===== config.mk =====
export PLATFORM = ihp-sg13g2
export DESIGN_NAME = alu_operand_stage
export DESIGN_NICKNAME = d
export VERILOG_FILES = /design/src/rtl/alu_operand_stage_pkg.sv /design/src/rtl/alu_operand_stage_operand_fwd_resolve.sv /design/src/rtl/alu_operand_stage.sv
export SDC_FILE = /design/constraint.sdc
export NUM_CORES = 1
export LEC_CHECK = 0
export ABC_AREA = 1
export BUFFER_PORTS_ARGS = -buffer_cell sg13g2_buf_4
export CORE_AREA = 24 24 208 211
export DETAILED_ROUTE_END_ITERATION = 8
export DIE_AREA = 0 0 232 235
export PLACE_DENSITY_LB_ADDON = 0.12
export SYNTH_ARGS = -nofsm -noshare
export SYNTH_HDL_FRONTEND = slang
export SYNTH_HIERARCHICAL = 1
export SYNTH_SLANG_ARGS = --single-unit

===== constraint.sdc =====
create_clock -name clk_i -period 2.1 [get_ports clk_i]
set_clock_uncertainty 0.2 [all_clocks]
set_input_delay 0.105 -clock clk_i [delete_from_list [all_inputs] [get_ports clk_i]]
set_output_delay 0.105 -clock clk_i [all_outputs]
set_load 0.1 [all_outputs]

===== src/rtl/alu_operand_stage_pkg.sv =====
// alu_operand_stage_pkg: operand select encodings and default widths shared by the operand stage
package alu_operand_stage_pkg;
  localparam int DATA_LEN = 32;
  localparam int ADDR_LEN = 32;
  localparam int SRC_A_SEL_WIDTH = 2;
  localparam int SRC_B_SEL_WIDTH = 2;
  localparam logic [SRC_A_SEL_WIDTH-1:0] SRC_A_RS1 = 2'd0;
  localparam logic [SRC_A_SEL_WIDTH-1:0] SRC_A_PC = 2'd1;
  localparam logic [SRC_B_SEL_WIDTH-1:0] SRC_B_RS2 = 2'd0;
  localparam logic [SRC_B_SEL_WIDTH-1:0] SRC_B_IMM = 2'd1;
  localparam logic [SRC_B_SEL_WIDTH-1:0] SRC_B_FOUR = 2'd2;
endpackage


===== src/rtl/alu_operand_stage_operand_fwd_resolve.sv =====
// operand_fwd_resolve: register value or lowest-indexed tag-matching forward port
module operand_fwd_resolve #(
  parameter int DATA_LEN = 32,
  parameter int TAG_LEN = 6,
  parameter int NUM_FWD = 2
) (
  input  logic                        rdy,
  input  logic [DATA_LEN-1:0]         reg_data,
  input  logic [TAG_LEN-1:0]          tag,
  input  logic [NUM_FWD-1:0]          fwd_valid,
  input  logic [NUM_FWD*TAG_LEN-1:0]  fwd_tag,
  input  logic [NUM_FWD*DATA_LEN-1:0] fwd_data,
  output logic [DATA_LEN-1:0]         data,
  output logic                        resolved
);
  always_comb begin
    data = reg_data;
    resolved = rdy;
    for (int i = NUM_FWD - 1; i >= 0; i--)
      if (!rdy && fwd_valid[i] && fwd_tag[i*TAG_LEN +: TAG_LEN] == tag) begin
        data = fwd_data[i*DATA_LEN +: DATA_LEN];
        resolved = 1'b1;
      end
  end
endmodule


===== src/rtl/alu_operand_stage.sv =====
// alu_operand_stage: forwarded operand select into a 2-entry skid buffer; ALU_OPSTAGE_STALL_CNT_EN adds a stall counter
module alu_operand_stage #(
  parameter int DATA_LEN = alu_operand_stage_pkg::DATA_LEN,
  parameter int ADDR_LEN = alu_operand_stage_pkg::ADDR_LEN,
  parameter int TAG_LEN = 6,
  parameter int NUM_FWD = 2
) (
  input  logic                                              clk_i,
  input  logic                                              reset_i,
  input  logic                                              flush_i,
  input  logic                                              in_valid_i,
  output logic                                              in_ready_o,
  input  logic [alu_operand_stage_pkg::SRC_A_SEL_WIDTH-1:0] src_a_sel_i,
  input  logic [alu_operand_stage_pkg::SRC_B_SEL_WIDTH-1:0] src_b_sel_i,
  input  logic [ADDR_LEN-1:0]                               pc_i,
  input  logic [DATA_LEN-1:0]                               imm_i,
  input  logic [DATA_LEN-1:0]                               rs1_data_i,
  input  logic [DATA_LEN-1:0]                               rs2_data_i,
  input  logic                                              rs1_rdy_i,
  input  logic                                              rs2_rdy_i,
  input  logic [TAG_LEN-1:0]                                rs1_tag_i,
  input  logic [TAG_LEN-1:0]                                rs2_tag_i,
  input  logic [TAG_LEN-1:0]                                rd_tag_i,
  input  logic [NUM_FWD-1:0]                                fwd_valid_i,
  input  logic [NUM_FWD*TAG_LEN-1:0]                        fwd_tag_i,
  input  logic [NUM_FWD*DATA_LEN-1:0]                       fwd_data_i,
  output logic                                              out_valid_o,
  input  logic                                              out_ready_i,
  output logic [DATA_LEN-1:0]                               alu_src_a_o,
  output logic [DATA_LEN-1:0]                               alu_src_b_o,
  output logic [TAG_LEN-1:0]                                rd_tag_o
`ifdef ALU_OPSTAGE_STALL_CNT_EN
  ,
  input  logic                                              stall_cnt_clr_i,
  output logic [31:0]                                       stall_cnt_o
`endif
);
  import alu_operand_stage_pkg::*;
  logic [DATA_LEN-1:0] rs1_val, rs2_val, a_sel, b_sel, a1, b1;
  logic [TAG_LEN-1:0] t1;
  logic rs1_res, rs2_res, ok, push, pop;
  logic [1:0] count;
  operand_fwd_resolve #(.DATA_LEN(DATA_LEN), .TAG_LEN(TAG_LEN), .NUM_FWD(NUM_FWD)) u_rs1 (
    .rdy(rs1_rdy_i), .reg_data(rs1_data_i), .tag(rs1_tag_i), .fwd_valid(fwd_valid_i),
    .fwd_tag(fwd_tag_i), .fwd_data(fwd_data_i), .data(rs1_val), .resolved(rs1_res)
  );
  operand_fwd_resolve #(.DATA_LEN(DATA_LEN), .TAG_LEN(TAG_LEN), .NUM_FWD(NUM_FWD)) u_rs2 (
    .rdy(rs2_rdy_i), .reg_data(rs2_data_i), .tag(rs2_tag_i), .fwd_valid(fwd_valid_i),
    .fwd_tag(fwd_tag_i), .fwd_data(fwd_data_i), .data(rs2_val), .resolved(rs2_res)
  );
  always_comb begin
    a_sel = src_a_sel_i == SRC_A_RS1 ? rs1_val :
            src_a_sel_i == SRC_A_PC  ? DATA_LEN'(pc_i) : '0;
    b_sel = src_b_sel_i == SRC_B_RS2  ? rs2_val :
            src_b_sel_i == SRC_B_IMM  ? imm_i :
            src_b_sel_i == SRC_B_FOUR ? DATA_LEN'(4) : '0;
    ok = (src_a_sel_i != SRC_A_RS1 || rs1_res) && (src_b_sel_i != SRC_B_RS2 || rs2_res);
  end
  assign in_ready_o = count != 2'd2;
  assign out_valid_o = count != 2'd0;
  assign push = in_valid_i && in_ready_o && ok && !flush_i;
  assign pop = out_valid_o && out_ready_i;
  // entry 0 is the head and drives the outputs directly; entry 1 only fills when the head is stalled
  always_ff @(posedge clk_i or negedge reset_i)
    if (!reset_i) begin
      count <= 2'd0;
      alu_src_a_o <= '0;
      alu_src_b_o <= '0;
      rd_tag_o <= '0;
      a1 <= '0;
      b1 <= '0;
      t1 <= '0;
    end else begin
      count <= flush_i ? 2'd0 : count + 2'(push) - 2'(pop);
      if (push && (count == 2'd0 || pop)) begin
        alu_src_a_o <= a_sel;
        alu_src_b_o <= b_sel;
        rd_tag_o <= rd_tag_i;
      end else if (pop && count == 2'd2) begin
        alu_src_a_o <= a1;
        alu_src_b_o <= b1;
        rd_tag_o <= t1;
      end
      if (push && count == 2'd1 && !pop) begin
        a1 <= a_sel;
        b1 <= b_sel;
        t1 <= rd_tag_i;
      end
    end
`ifdef ALU_OPSTAGE_STALL_CNT_EN
  always_ff @(posedge clk_i or negedge reset_i)
    if (!reset_i) stall_cnt_o <= '0;
    else if (stall_cnt_clr_i) stall_cnt_o <= '0;
    else if (in_valid_i && !flush_i && !push && stall_cnt_o != '1) stall_cnt_o <= stall_cnt_o + 32'd1;
`endif
endmodule


==> results of run 1 <==
## final cells by class
class                      count  area (um2)  area share
clock inverter                14        76.2     0.00283
sequential                   142        6960       0.258
inverter                     213        1160      0.0432
multi-input combinational   1100        9080       0.337
timing repair buffer         630        8180       0.303
clock buffer                  49        1500      0.0558
## worst register-to-register path: cells and delay by family (launching register included)
kind	cells	stage delay [ps]
AO/OA/AOI/OAI	1	60
buffers and inverters	3	830
flip-flops	1	200
AND/OR/NAND/NOR	5	350
## layout by cell type (no fill, tap or decap), types with 6 or more instances in the layout
cell / n
sg13g2_nor2_2: 7
sg13g2_nor2_1: 92
sg13g2_xor2_1: 6
sg13g2_inv_1: 224
sg13g2_nor2b_1: 133
sg13g2_o21ai_1: 65
sg13g2_buf_1: 160
sg13g2_nand2_2: 6
sg13g2_buf_8: 36
sg13g2_buf_2: 15
sg13g2_dlygate4sd3_1: 140
sg13g2_buf_4: 312
sg13g2_nand3_1: 275
sg13g2_xnor2_1: 10
sg13g2_dfrbpq_1: 142
sg13g2_nor2b_2: 9
sg13g2_buf_16: 16
sg13g2_nand2_1: 486
## cells in the mapped netlist
cell | instances | share of area
sg13g2_nand2_1 | 486 | 0.19
sg13g2_nand3_1 | 275 | 0.14
sg13g2_inv_1 | 210 | 0.063
sg13g2_dfrbpq_1 | 142 | 0.38
sg13g2_nor2b_1 | 133 | 0.066
sg13g2_nor2_1 | 92 | 0.037
sg13g2_o21ai_1 | 65 | 0.032
sg13g2_buf_1 | 54 | 0.021
sg13g2_buf_2 | 17 | 0.0084
sg13g2_buf_4 | 17 | 0.014
sg13g2_buf_8 | 10 | 0.013
sg13g2_xnor2_1 | 10 | 0.0079
sg13g2_nor2b_2 | 9 | 0.0063
sg13g2_nor2_2 | 7 | 0.0042
sg13g2_nand2_2 | 6 | 0.0036
sg13g2_xor2_1 | 6 | 0.0048
sg13g2_nand2b_1 | 4 | 0.0020
sg13g2_inv_2 | 3 | 0.0012
sg13g2_nor3_1 | 3 | 0.0015
sg13g2_a21oi_1 | 2 | 0.00099
sg13g2_buf_16 | 1 | 0.0025
sg13g2_nand2b_2 | 1 | 0.00079
sg13g2_nand4_1 | 1 | 0.00060
## kinds of logic (layout without fill, tap and decap cells)
family,count (synthesis),in the layout,synth area share
AOI/OAI and AO/OA,67,67,0.0333
and+or+nand+nor,1017,1017,0.451
buffers and inverters,312,906,0.123
xor gates and xnor gates,16,16,0.0127
DFF,142,142,0.381
## timing repair
action / 4_1_cts / 5_1_grt
endpoints found under the hold margin: 154 / 0
setup buffers: 0 / 3
hold buffers: 140 / 0
resized for setup: 0 / 1
endpoints found under the setup margin: 0 / 8
## worst paths after layout
path | to | slack (ps)
worst max-delay path | alu_src_a_o[27] | 180
worst min-delay path | alu_src_a_o[8] | 10
worst max register to register | count[1] | 340
worst min register to register | t1[0] | 90
max in group asynchronous | rd_tag_o[0] | 830
min in group asynchronous | alu_src_b_o[8] | 280
## registers in the layout (all words and copies together), names as in the netlist
signal / cells
rd_tag_o: 6
t1: 6
b1: 32
count: 2
alu_src_a_o: 32
a1: 32
alu_src_b_o: 32
## power groups by stage
stage          clock (uW)  sequential (uW)  combinational (uW)
2_1_floorplan           0             4970                 552
3_3_place_gp            0             4320                1930
3_5_place_dp            0             4330                1960
4_1_cts              3330             4300                2150
5_1_grt              3460             4330                2300
6_report             3340             4310                2170
## metal layers
layer   part of all wire  track usage  wire length [um]
Metal2              0.48        0.358             29200
Metal3              0.43        0.222             26100
Metal4             0.081       0.0161              4900
Metal5           0.00094            0                57
## metrics by stage
step                      utilization  instances  worst slack [ps]  power (uW)  area [um2]
final                           0.808       2148               178        9830       27000
after global routing            0.808       2148              58.4       10100       27000
after CTS                       0.808       2145               164        9790       26900
after detailed placement        0.692       1942               122        6290       23100
after global placement          0.692       1942               180        6260       23100
after floorplan                     -       1554               532        5520       18300
==> summary.log, run 1 <==
[pwr] pwr dens 364 nW/um2
[hold_path] Hold Crit Start fwd_data_i[8]
[floorplan] number of well taps 0
[sta] final setup violating endpoints 0
[worst_setup_path] nature of the critical path endpoint register
[global_route] via count of the first global-routing pass 12300
[sta] final-report hold violation count 0
[finish] layout overhead on the synthesized area 47.5%
[outcome] result of the run finished, violations left
[route] DR WL/cell 28.1 um
[worst_setup_path] category of the worst setup path launch point input pin
[worst_setup_path] WP data arrival 1970 ps
[route] DRT Wirelength 60300 um
[route] remaining number of nets flagged by the antenna check after routing 0
[synth] synthesized instance count 1554
[floorplan] total number of placement rows 48
[worst_setup_path] depth of the worst register-to-register path 9
[worst_setup_path] highest fanout seen on the critical path 8
[clocking] buffer cell driving the clock tree root sg13g2_buf_8
[finish] Fill cells 1385
[synth] Post-Synthesis Cell Area 18300 um2
[finish] net count reported at finish 2371
[clocking] clock-pin slew on the worst setup and hold paths 30 ps
[synth] Yosys Warn Count 5
[sta] final total negative setup slack 0 ps
[worst_setup_path] most used cell, CP sg13g2_nand2_1
[pwr] Net Switching 2480 uW
[worst_setup_path] standard cell with the maximum stage delay on the critical path sg13g2_dlygate4sd3_1
[finish] number of diodes 0
[pwr] combinational cell fraction of total power 0.221
[global_route] number of antenna violations at the first check in global routing 0
[route] Vias 12300
[floorplan] Die Wd 232 um
[floorplan] effective utilization at floorplan 0.548
[pwr] Seq pwr share 0.439
[worst_setup_path] Critical Path Stages 16
[clocking] source-to-sink clock delay at the later pin of the worst-skew pair 370 ps
[pwr] clock share of power 0.340
[outcome] failing checks fanout limit
[worst_setup_path] peak per-stage delay on the critical path 420 ps
[global_route] total global-route track usage 0.145
[global_route] global-route wire length before repair 90000 um
[sta] time the worst path needs with I/O delays and setup 1920 ps
[worst_setup_path] startpoint of the worst setup timing path fwd_valid_i[0]
[clocking] number of CTS-inserted buffers 49
[pwr] Peak VDD IR 41.9 mV
[sta] final clock period utilization by the worst path 0.915
[worst_setup_path] Worst EP required 2140 ps
[sta] number of max-fanout violations in the final report 1
[floorplan] full die area 54500 um2
[global_route] largest net degree at the start of global routing 17
[clocking] number of sinks handled by clock tree synthesis 142
[hold_path] Hold Crit Depth 8
[pwr] total internal power 7350 uW
[synth] Cell variety after synth 23
[hold_path] class of the most critical hold timing path input pin to register
[clocking] H-Tree Depth 5
[placed_design] gp weighted congestion 0.617
[flow_run] number of max-cap violations 0
[floorplan] area of the core region 33400 um2
[worst_setup_path] Largest delay share family, worst path buffers and inverters
[route] vias per cell 5.73
[synth] net count after synthesis 1789
[synth] fraction of the yosys area taken by sequential cells 0.381
[placed_design] count of buffers inserted at the top-level ports 306
[sta] hold_ws 10.8 ps
[route] DR pass1 iterations 6
[route] initial drt markers 1037
[pwr] total leakage power 0.650 uW
[worst_setup_path] Worst Path Buf+Inv 5
[pwr] switching part of the total 0.252
[sta] timing-limited maximum frequency 520 MHz
[synth] mean instance size in the synthesized netlist 11.8 um2
[sta] RSZ-0062 raised after global routing no
[clocking] maximum buffer depth of the clock tree 3
[finish] share of layout cells above drive strength 1 0.189
[global_route] total grt overflow 0
[clocking] CTS tree done
[synth] synthesized flop and latch total 142
[sta] Worst slew margin 0.889
[sta] pins over their slew limit 0
[route] Post-route DRC 0
[worst_setup_path] RR Startpoint count[0]
[floorplan] Die H 235 um
[worst_setup_path] critical-path cell list buf_4 > nor2b_1 > nand3_1 > nor2_1 > nand2_2 > buf_2 > buf_1 > buf_1 > nand3_1 > nand2_1 > nand2_1 > o21ai_1 > dlygate4sd3_1 > nor2b_1 > nor2_1 > nand2_1
[floorplan] number of top-level design ports 307
[worst_setup_path] type of the worst setup path input pin to register
[placed_design] HPWL after detailed placement 45900 um
[sta] worst-margin pin slew 279 ps
(Power assumes the default switching activity.)
==> inputs of run 2 (changes only) <==
--- a/config.mk
+++ b/config.mk
@@ -7,9 +7,9 @@
 export LEC_CHECK = 0
 export ABC_AREA = 1
 export BUFFER_PORTS_ARGS = -buffer_cell sg13g2_buf_4
-export CORE_AREA = 24 24 208 211
+export CORE_AREA = 24 24 229 192
 export DETAILED_ROUTE_END_ITERATION = 8
-export DIE_AREA = 0 0 232 235
+export DIE_AREA = 0 0 253 216
 export PLACE_DENSITY_LB_ADDON = 0.12
 export SYNTH_ARGS = -nofsm -noshare
 export SYNTH_HDL_FRONTEND = slang
==> constraint.sdc (replaced) <==
create_clock -name clk_i -period 2 [get_ports clk_i]
set_clock_uncertainty 0.2 [all_clocks]
set_input_delay 0.1 -clock clk_i [delete_from_list [all_inputs] [get_ports clk_i]]
set_output_delay 0.1 -clock clk_i [all_outputs]
set_load 0.1 [all_outputs]
==> summary.log, run 2 (synthesized netlist as in run 1, its figures left out) <==
[worst_setup_path] Largest delay share family, worst path buffers and inverters
[global_route] total global-route track usage 0.140
[route] remaining number of nets flagged by the antenna check after routing 0
[pwr] Peak VDD IR 12.0 mV
[finish] number of diodes 0
[sta] final setup violating endpoints 0
[worst_setup_path] critical-path cell list buf_4 > inv_1 > nand2_1 > nand3_1 > nor2_1 > nand2_2 > buf_1 > buf_1 > buf_1 > nand3_1 > nand2_1 > nand2_1 > o21ai_1 > dlygate4sd3_1 > nand3_1 > nand2_1
[floorplan] Die Wd 253 um
[sta] final-report hold violation count 0
[finish] share of layout cells above drive strength 1 0.190
[global_route] largest net degree at the start of global routing 17
[global_route] layer carrying the most global-route usage Metal2
[pwr] pwr dens 379 nW/um2
[route] detailed-routing wirelength on Metal2 29600 um
[outcome] result of the run finished, violations left
[global_route] global-route wire length before repair 87900 um
[pwr] total leakage power 0.644 uW
[sta] timing-limited maximum frequency 508 MHz
[sta] time the worst path needs with I/O delays and setup 1970 ps
[floorplan] number of well taps 0
[finish] most common cell after layout, fill and taps aside sg13g2_nand2_1
[global_route] number of antenna violations at the first check in global routing 0
[finish] Layout Utilization 0.815
[finish] net count reported at finish 2386
[clocking] buffer cell driving the clock tree root sg13g2_buf_8
[sta] number of max-fanout violations in the final report 1
[placed_design] count of buffers inserted at the top-level ports 306
[worst_setup_path] WP data arrival 2020 ps
[global_route] Metal2 track demand over resource in global routing 0.351
[route] routed length on Metal3 25300 um
[floorplan] area of the core region 33300 um2
[route] Metal4 wire len 4150 um
[worst_setup_path] Worst Path Buf+Inv 6
[sta] worst-margin pin slew 302 ps
[finish] layout overhead on the synthesized area 48.6%
[clocking] clock-pin slew on the worst setup and hold paths 30 ps
[clocking] H-Tree Depth 5
[floorplan] number of top-level design ports 307
[worst_setup_path] standard cell with the maximum stage delay on the critical path sg13g2_dlygate4sd3_1
[flow_run] number of max-cap violations 0
[floorplan] Die H 216 um
[sta] Worst slew margin 0.879
[clocking] number of sinks handled by clock tree synthesis 142
[finish] non-filler cells, final 2163
[worst_setup_path] Worst EP required 2050 ps
[clocking] number of CTS-inserted buffers 49
[route] DR pass1 iterations 4
[route] vias per cell 5.63
[route] Vias 12200
[worst_setup_path] most used cell, CP sg13g2_nand2_1
[worst_setup_path] peak per-stage delay on the critical path 430 ps
[placed_design] HPWL after detailed placement 45000 um
[hold_path] class of the most critical hold timing path input pin to register
[global_route] total grt overflow 0
[route] Post-route DRC 0
[route] DR WL/cell 27.3 um
[global_route] Metal3 GRT Util 0.213
[floorplan] total number of placement rows 43
[sta] final clock period utilization by the worst path 0.984
[clocking] source-to-sink clock delay at the later pin of the worst-skew pair 370 ps
[clocking] maximum buffer depth of the clock tree 3
[global_route] Metal4 Use GR 0.0100
[worst_setup_path] type of the worst setup path input pin to register
[sta] hold_ws 28.1 ps
[worst_setup_path] highest fanout seen on the critical path 8
[floorplan] full die area 54600 um2
[route] initial drt markers 1008
[clocking] CTS tree done
[worst_setup_path] category of the worst setup path launch point input pin
[global_route] via count of the first global-routing pass 11900
[floorplan] effective utilization at floorplan 0.549
[sta] pins over their slew limit 0
[outcome] failing checks fanout limit
[placed_design] post-placement cell count 1950
[worst_setup_path] nature of the critical path endpoint register
[placed_design] gp weighted congestion 0.627
[route] DRT Wirelength 59100 um
[finish] most used cells in the layout excluding fill and tap cells 486 x sg13g2_nand2_1, 310 x sg13g2_buf_4, 275 x sg13g2_nand3_1
==> run 2: path summary, 6_finish.rpt <==
| kind | slack [ps] | end | cells past startpoint | start |
|---|---|---|---|---|
| setup / recovery | 30 | a1[7] | 16 | rs1_tag_i[2] |
| hold / removal | 30 | b1[24] | 7 | fwd_data_i[24] |
| setup reg to reg | 90 | a1[28] | 11 | count[0] |
| hold reg to reg | 90 | b1[1] | 2 | b1[1] |
| max in group asynchronous | 780 | alu_src_b_o[13] | 5 | reset_i |
| min in group asynchronous | 120 | b1[20] | 2 | reset_i |
==> run 2: worst min-delay path, cell delays in order <==
cell            delay (ps)
sg13g2_buf_4            60
sg13g2_nand2_1          40
sg13g2_nand2_1          60
sg13g2_nand2_1          50
sg13g2_o21ai_1         110
sg13g2_nand3_1          80
sg13g2_nand2_1          60
==> run 2: routing by layer <==
layer	vias up	part of all wire
Metal1	6092	-
Metal2	5490	0.50
Metal3	584	0.43
Metal4	10	0.070
Metal5	-	0.00086
==> run 2: final cells by class <==
type,count,area [um2]
fillers,1359,6150
clock buffers,49,1500
inverters,213,1160
flip-flops and latches,142,6960
clock inverters,14,76.2
multi-input cells,1100,9090
repair buffers,645,8370
==> run 2: power breakdown <==
part | switching [uW] | internal [uW]
Clock | 1100 | 2390
Combinational | 1330 | 955
Sequential | 150 | 4370
==> run 2: per-stage QoR <==
step,TNS [ps],cell area [um2],power (uW),setup slack [ps]
after floorplan,0,18300,5800,432
after global placement,0,23100,6550,87.7
after detailed placement,0,23100,6590,41.1
after CTS,0,27100,10300,64.4
after global routing,-62.1,27200,10600,-35.7
final,0,27200,10300,31.3
==> run 2: timing repair <==
item	4_1_cts	5_1_grt
gates resized for setup	0	11
endpoints found under the setup margin	0	33
endpoints found under the hold margin	157	0
hold buffers	150	0
setup buffers	0	1
==> inputs of run 3 (changes only) <==
--- a/config.mk
+++ b/config.mk
@@ -7,9 +7,9 @@
 export LEC_CHECK = 0
 export ABC_AREA = 1
 export BUFFER_PORTS_ARGS = -buffer_cell sg13g2_buf_4
-export CORE_AREA = 24 24 229 192
+export CORE_AREA = 24 24 208 211
 export DETAILED_ROUTE_END_ITERATION = 8
-export DIE_AREA = 0 0 253 216
+export DIE_AREA = 0 0 232 235
 export PLACE_DENSITY_LB_ADDON = 0.12
 export SYNTH_ARGS = -nofsm -noshare
 export SYNTH_HDL_FRONTEND = slang
==> summary.log, run 3 (synthesized netlist as in run 1, its figures left out) <==
[outcome] result of the run finished, violations left
[outcome] failing checks fanout limit
[clocking] maximum buffer depth of the clock tree 3
[placed_design] worst setup slack before clock tree synthesis 48.8 ps
[clocking] number of sinks handled by clock tree synthesis 142
[sta] setup ws final 97.3 ps
[global_route] total global-route track usage 0.145
[pwr] Peak VDD IR 13.7 mV
[hold_path] Hold Crit Start fwd_data_i[21]
[global_route] via count of the first global-routing pass 12100
[sta] worst-margin pin slew 369 ps
[floorplan] full die area 54500 um2
[route] routed length on Metal3 26300 um
[placed_design] gp weighted congestion 0.622
[clocking] CTS tree done
[sta] time the worst path needs with I/O delays and setup 1900 ps
[route] Vias 12400
[finish] net count reported at finish 2381
[sta] final-report hold violation count 0
[clocking] source-to-sink clock delay at the later pin of the worst-skew pair 380 ps
[clocking] number of CTS-inserted buffers 49
[finish] Fill cells 1360
[route] remaining number of nets flagged by the antenna check after routing 0
[floorplan] area of the core region 33400 um2
[finish] Post-Layout Inst Area 27200 um2
[finish] Layout Utilization 0.814
[clocking] buffers inserted during post-CTS setup optimization 0
[worst_setup_path] WP data arrival 1950 ps
[worst_setup_path] RR Startpoint count[0]
[worst_setup_path] Worst EP required 2050 ps
[placed_design] HPWL after detailed placement 46200 um
[floorplan] number of well taps 0
[finish] total area of multi-input combinational cells 9080 um2
[sta] pins over their slew limit 0
[finish] most common cell after layout, fill and taps aside sg13g2_nand2_1
[sta] RSZ-0062 raised after global routing no
[sta] Worst slew margin 0.853
[clocking] buffer cell driving the clock tree root sg13g2_buf_8
[global_route] number of antenna violations at the first check in global routing 0
[floorplan] Die Wd 232 um
[route] Metal4 wire len 4360 um
[finish] sequential cell area in the final layout 6960 um2
[worst_setup_path] nature of the critical path endpoint register
[sta] final total negative setup slack 0 ps
[clocking] H-Tree Depth 5
[pwr] pwr dens 381 nW/um2
[hold_path] Hold Crit Depth 7
[clocking] clock-pin slew on the worst setup and hold paths 30 ps
[worst_setup_path] R2R Setup Slk 220 ps
[route] vias per cell 5.74
[placed_design] instance area after placement 23200 um2
[hold_path] class of the most critical hold timing path input pin to register
[floorplan] Die H 235 um
[floorplan] number of top-level design ports 307
[worst_setup_path] highest fanout seen on the critical path 8
[pwr] total leakage power 0.644 uW
[route] DR WL/cell 28.1 um
[global_route] global-route wire length before repair 90000 um
[finish] most used cells in the layout excluding fill and tap cells 486 x sg13g2_nand2_1, 307 x sg13g2_buf_4, 275 x sg13g2_nand3_1
[worst_setup_path] type of the worst setup path input pin to register
[global_route] total grt overflow 0
[route] DR pass1 iterations 5
[sta] timing-limited maximum frequency 526 MHz
[floorplan] effective utilization at floorplan 0.548
[floorplan] total number of placement rows 48
[finish] number of diodes 0
[route] detailed-routing wirelength on Metal2 30000 um
[global_route] largest net degree at the start of global routing 17
[worst_setup_path] capturing point of the worst reg2reg path count[1]
[sta] final clock period utilization by the worst path 0.951
[finish] layout overhead on the synthesized area 48.6%
[sta] number of max-fanout violations in the final report 1
[worst_setup_path] depth of the worst register-to-register path 9
[sta] final setup violating endpoints 0
[route] Post-route DRC 0
[route] initial drt markers 1115
[finish] share of layout cells above drive strength 1 0.190
[worst_setup_path] category of the worst setup path launch point input pin
[flow_run] number of max-cap violations 0
[placed_design] count of buffers inserted at the top-level ports 306
[hold_path] endpoint of the worst hold path a1[21]
[route] DRT Wirelength 60600 um
-- run 3: worst max path at each step --
stage	end	slack, ps	start	cells after the start
floorplan	alu_src_b_o[10]	430	count[0]	10
finish	b1[4]	100	fwd_tag_i[0]	14
global placement	alu_src_b_o[26]	80	rs2_rdy_i	17
CTS	b1[6]	150	rs2_rdy_i	17
global route	b1[4]	20	fwd_tag_i[1]	16
detailed placement	alu_src_b_o[6]	50	rs2_rdy_i	17
-- run 3: area by class of cell --
cell class              count  share of cell area
repair buffers            640               0.308
flip-flops and latches    142               0.256
clock buffers              49              0.0554
multi-input cells        1100               0.334
clock inverters            14             0.00281
inverters                 213              0.0429
-- run 3: routing by layer --
metal   share of wire  vias up  GRT usage
Metal5        0.00015        -          0
Metal4          0.072        2    0.00868
Metal3           0.43      609      0.220
Metal2           0.49     5697      0.370
Metal1              -     6077          -
-- run 3: where the power goes --
| group | internal [uW] | switching (uW) | total [uW] |
|---|---|---|---|
| Combinational | 960 | 1340 | 2300 |
| Sequential | 4370 | 153 | 4530 |
| Clock | 2390 | 1120 | 3510 |
| Total | 7730 | 2610 | 10300 |
-- run 3: through the flow --
step                instances  power, uW  hold slack [ps]
floorplan                1554       5800            -47.3
global placement         1948       6580             43.0
detailed placement       1948       6610             42.7
CTS                      2157      10300             1.02
global route             2158      10600             3.30
finish                   2158      10300             11.0
-- run 3: repair_timing --
item,in CTS,in global routing
resized for setup,0,3
endpoints found under the setup margin,0,10
hold endpoints to repair,152,1
hold buffers,146,1
-- run 3: worst max-delay path: stages --
cell and delay, ps:
sg13g2_buf_4 80, sg13g2_xor2_1 120, sg13g2_nor3_1 70, sg13g2_nand2_2 50, sg13g2_buf_1 140, sg13g2_buf_1 210, sg13g2_buf_1 230, sg13g2_nand3_1 120
sg13g2_nand2_1 60, sg13g2_nand2_1 100, sg13g2_o21ai_1 90, sg13g2_dlygate4sd3_1 420, sg13g2_nand3_1 110, sg13g2_nand2_1 70
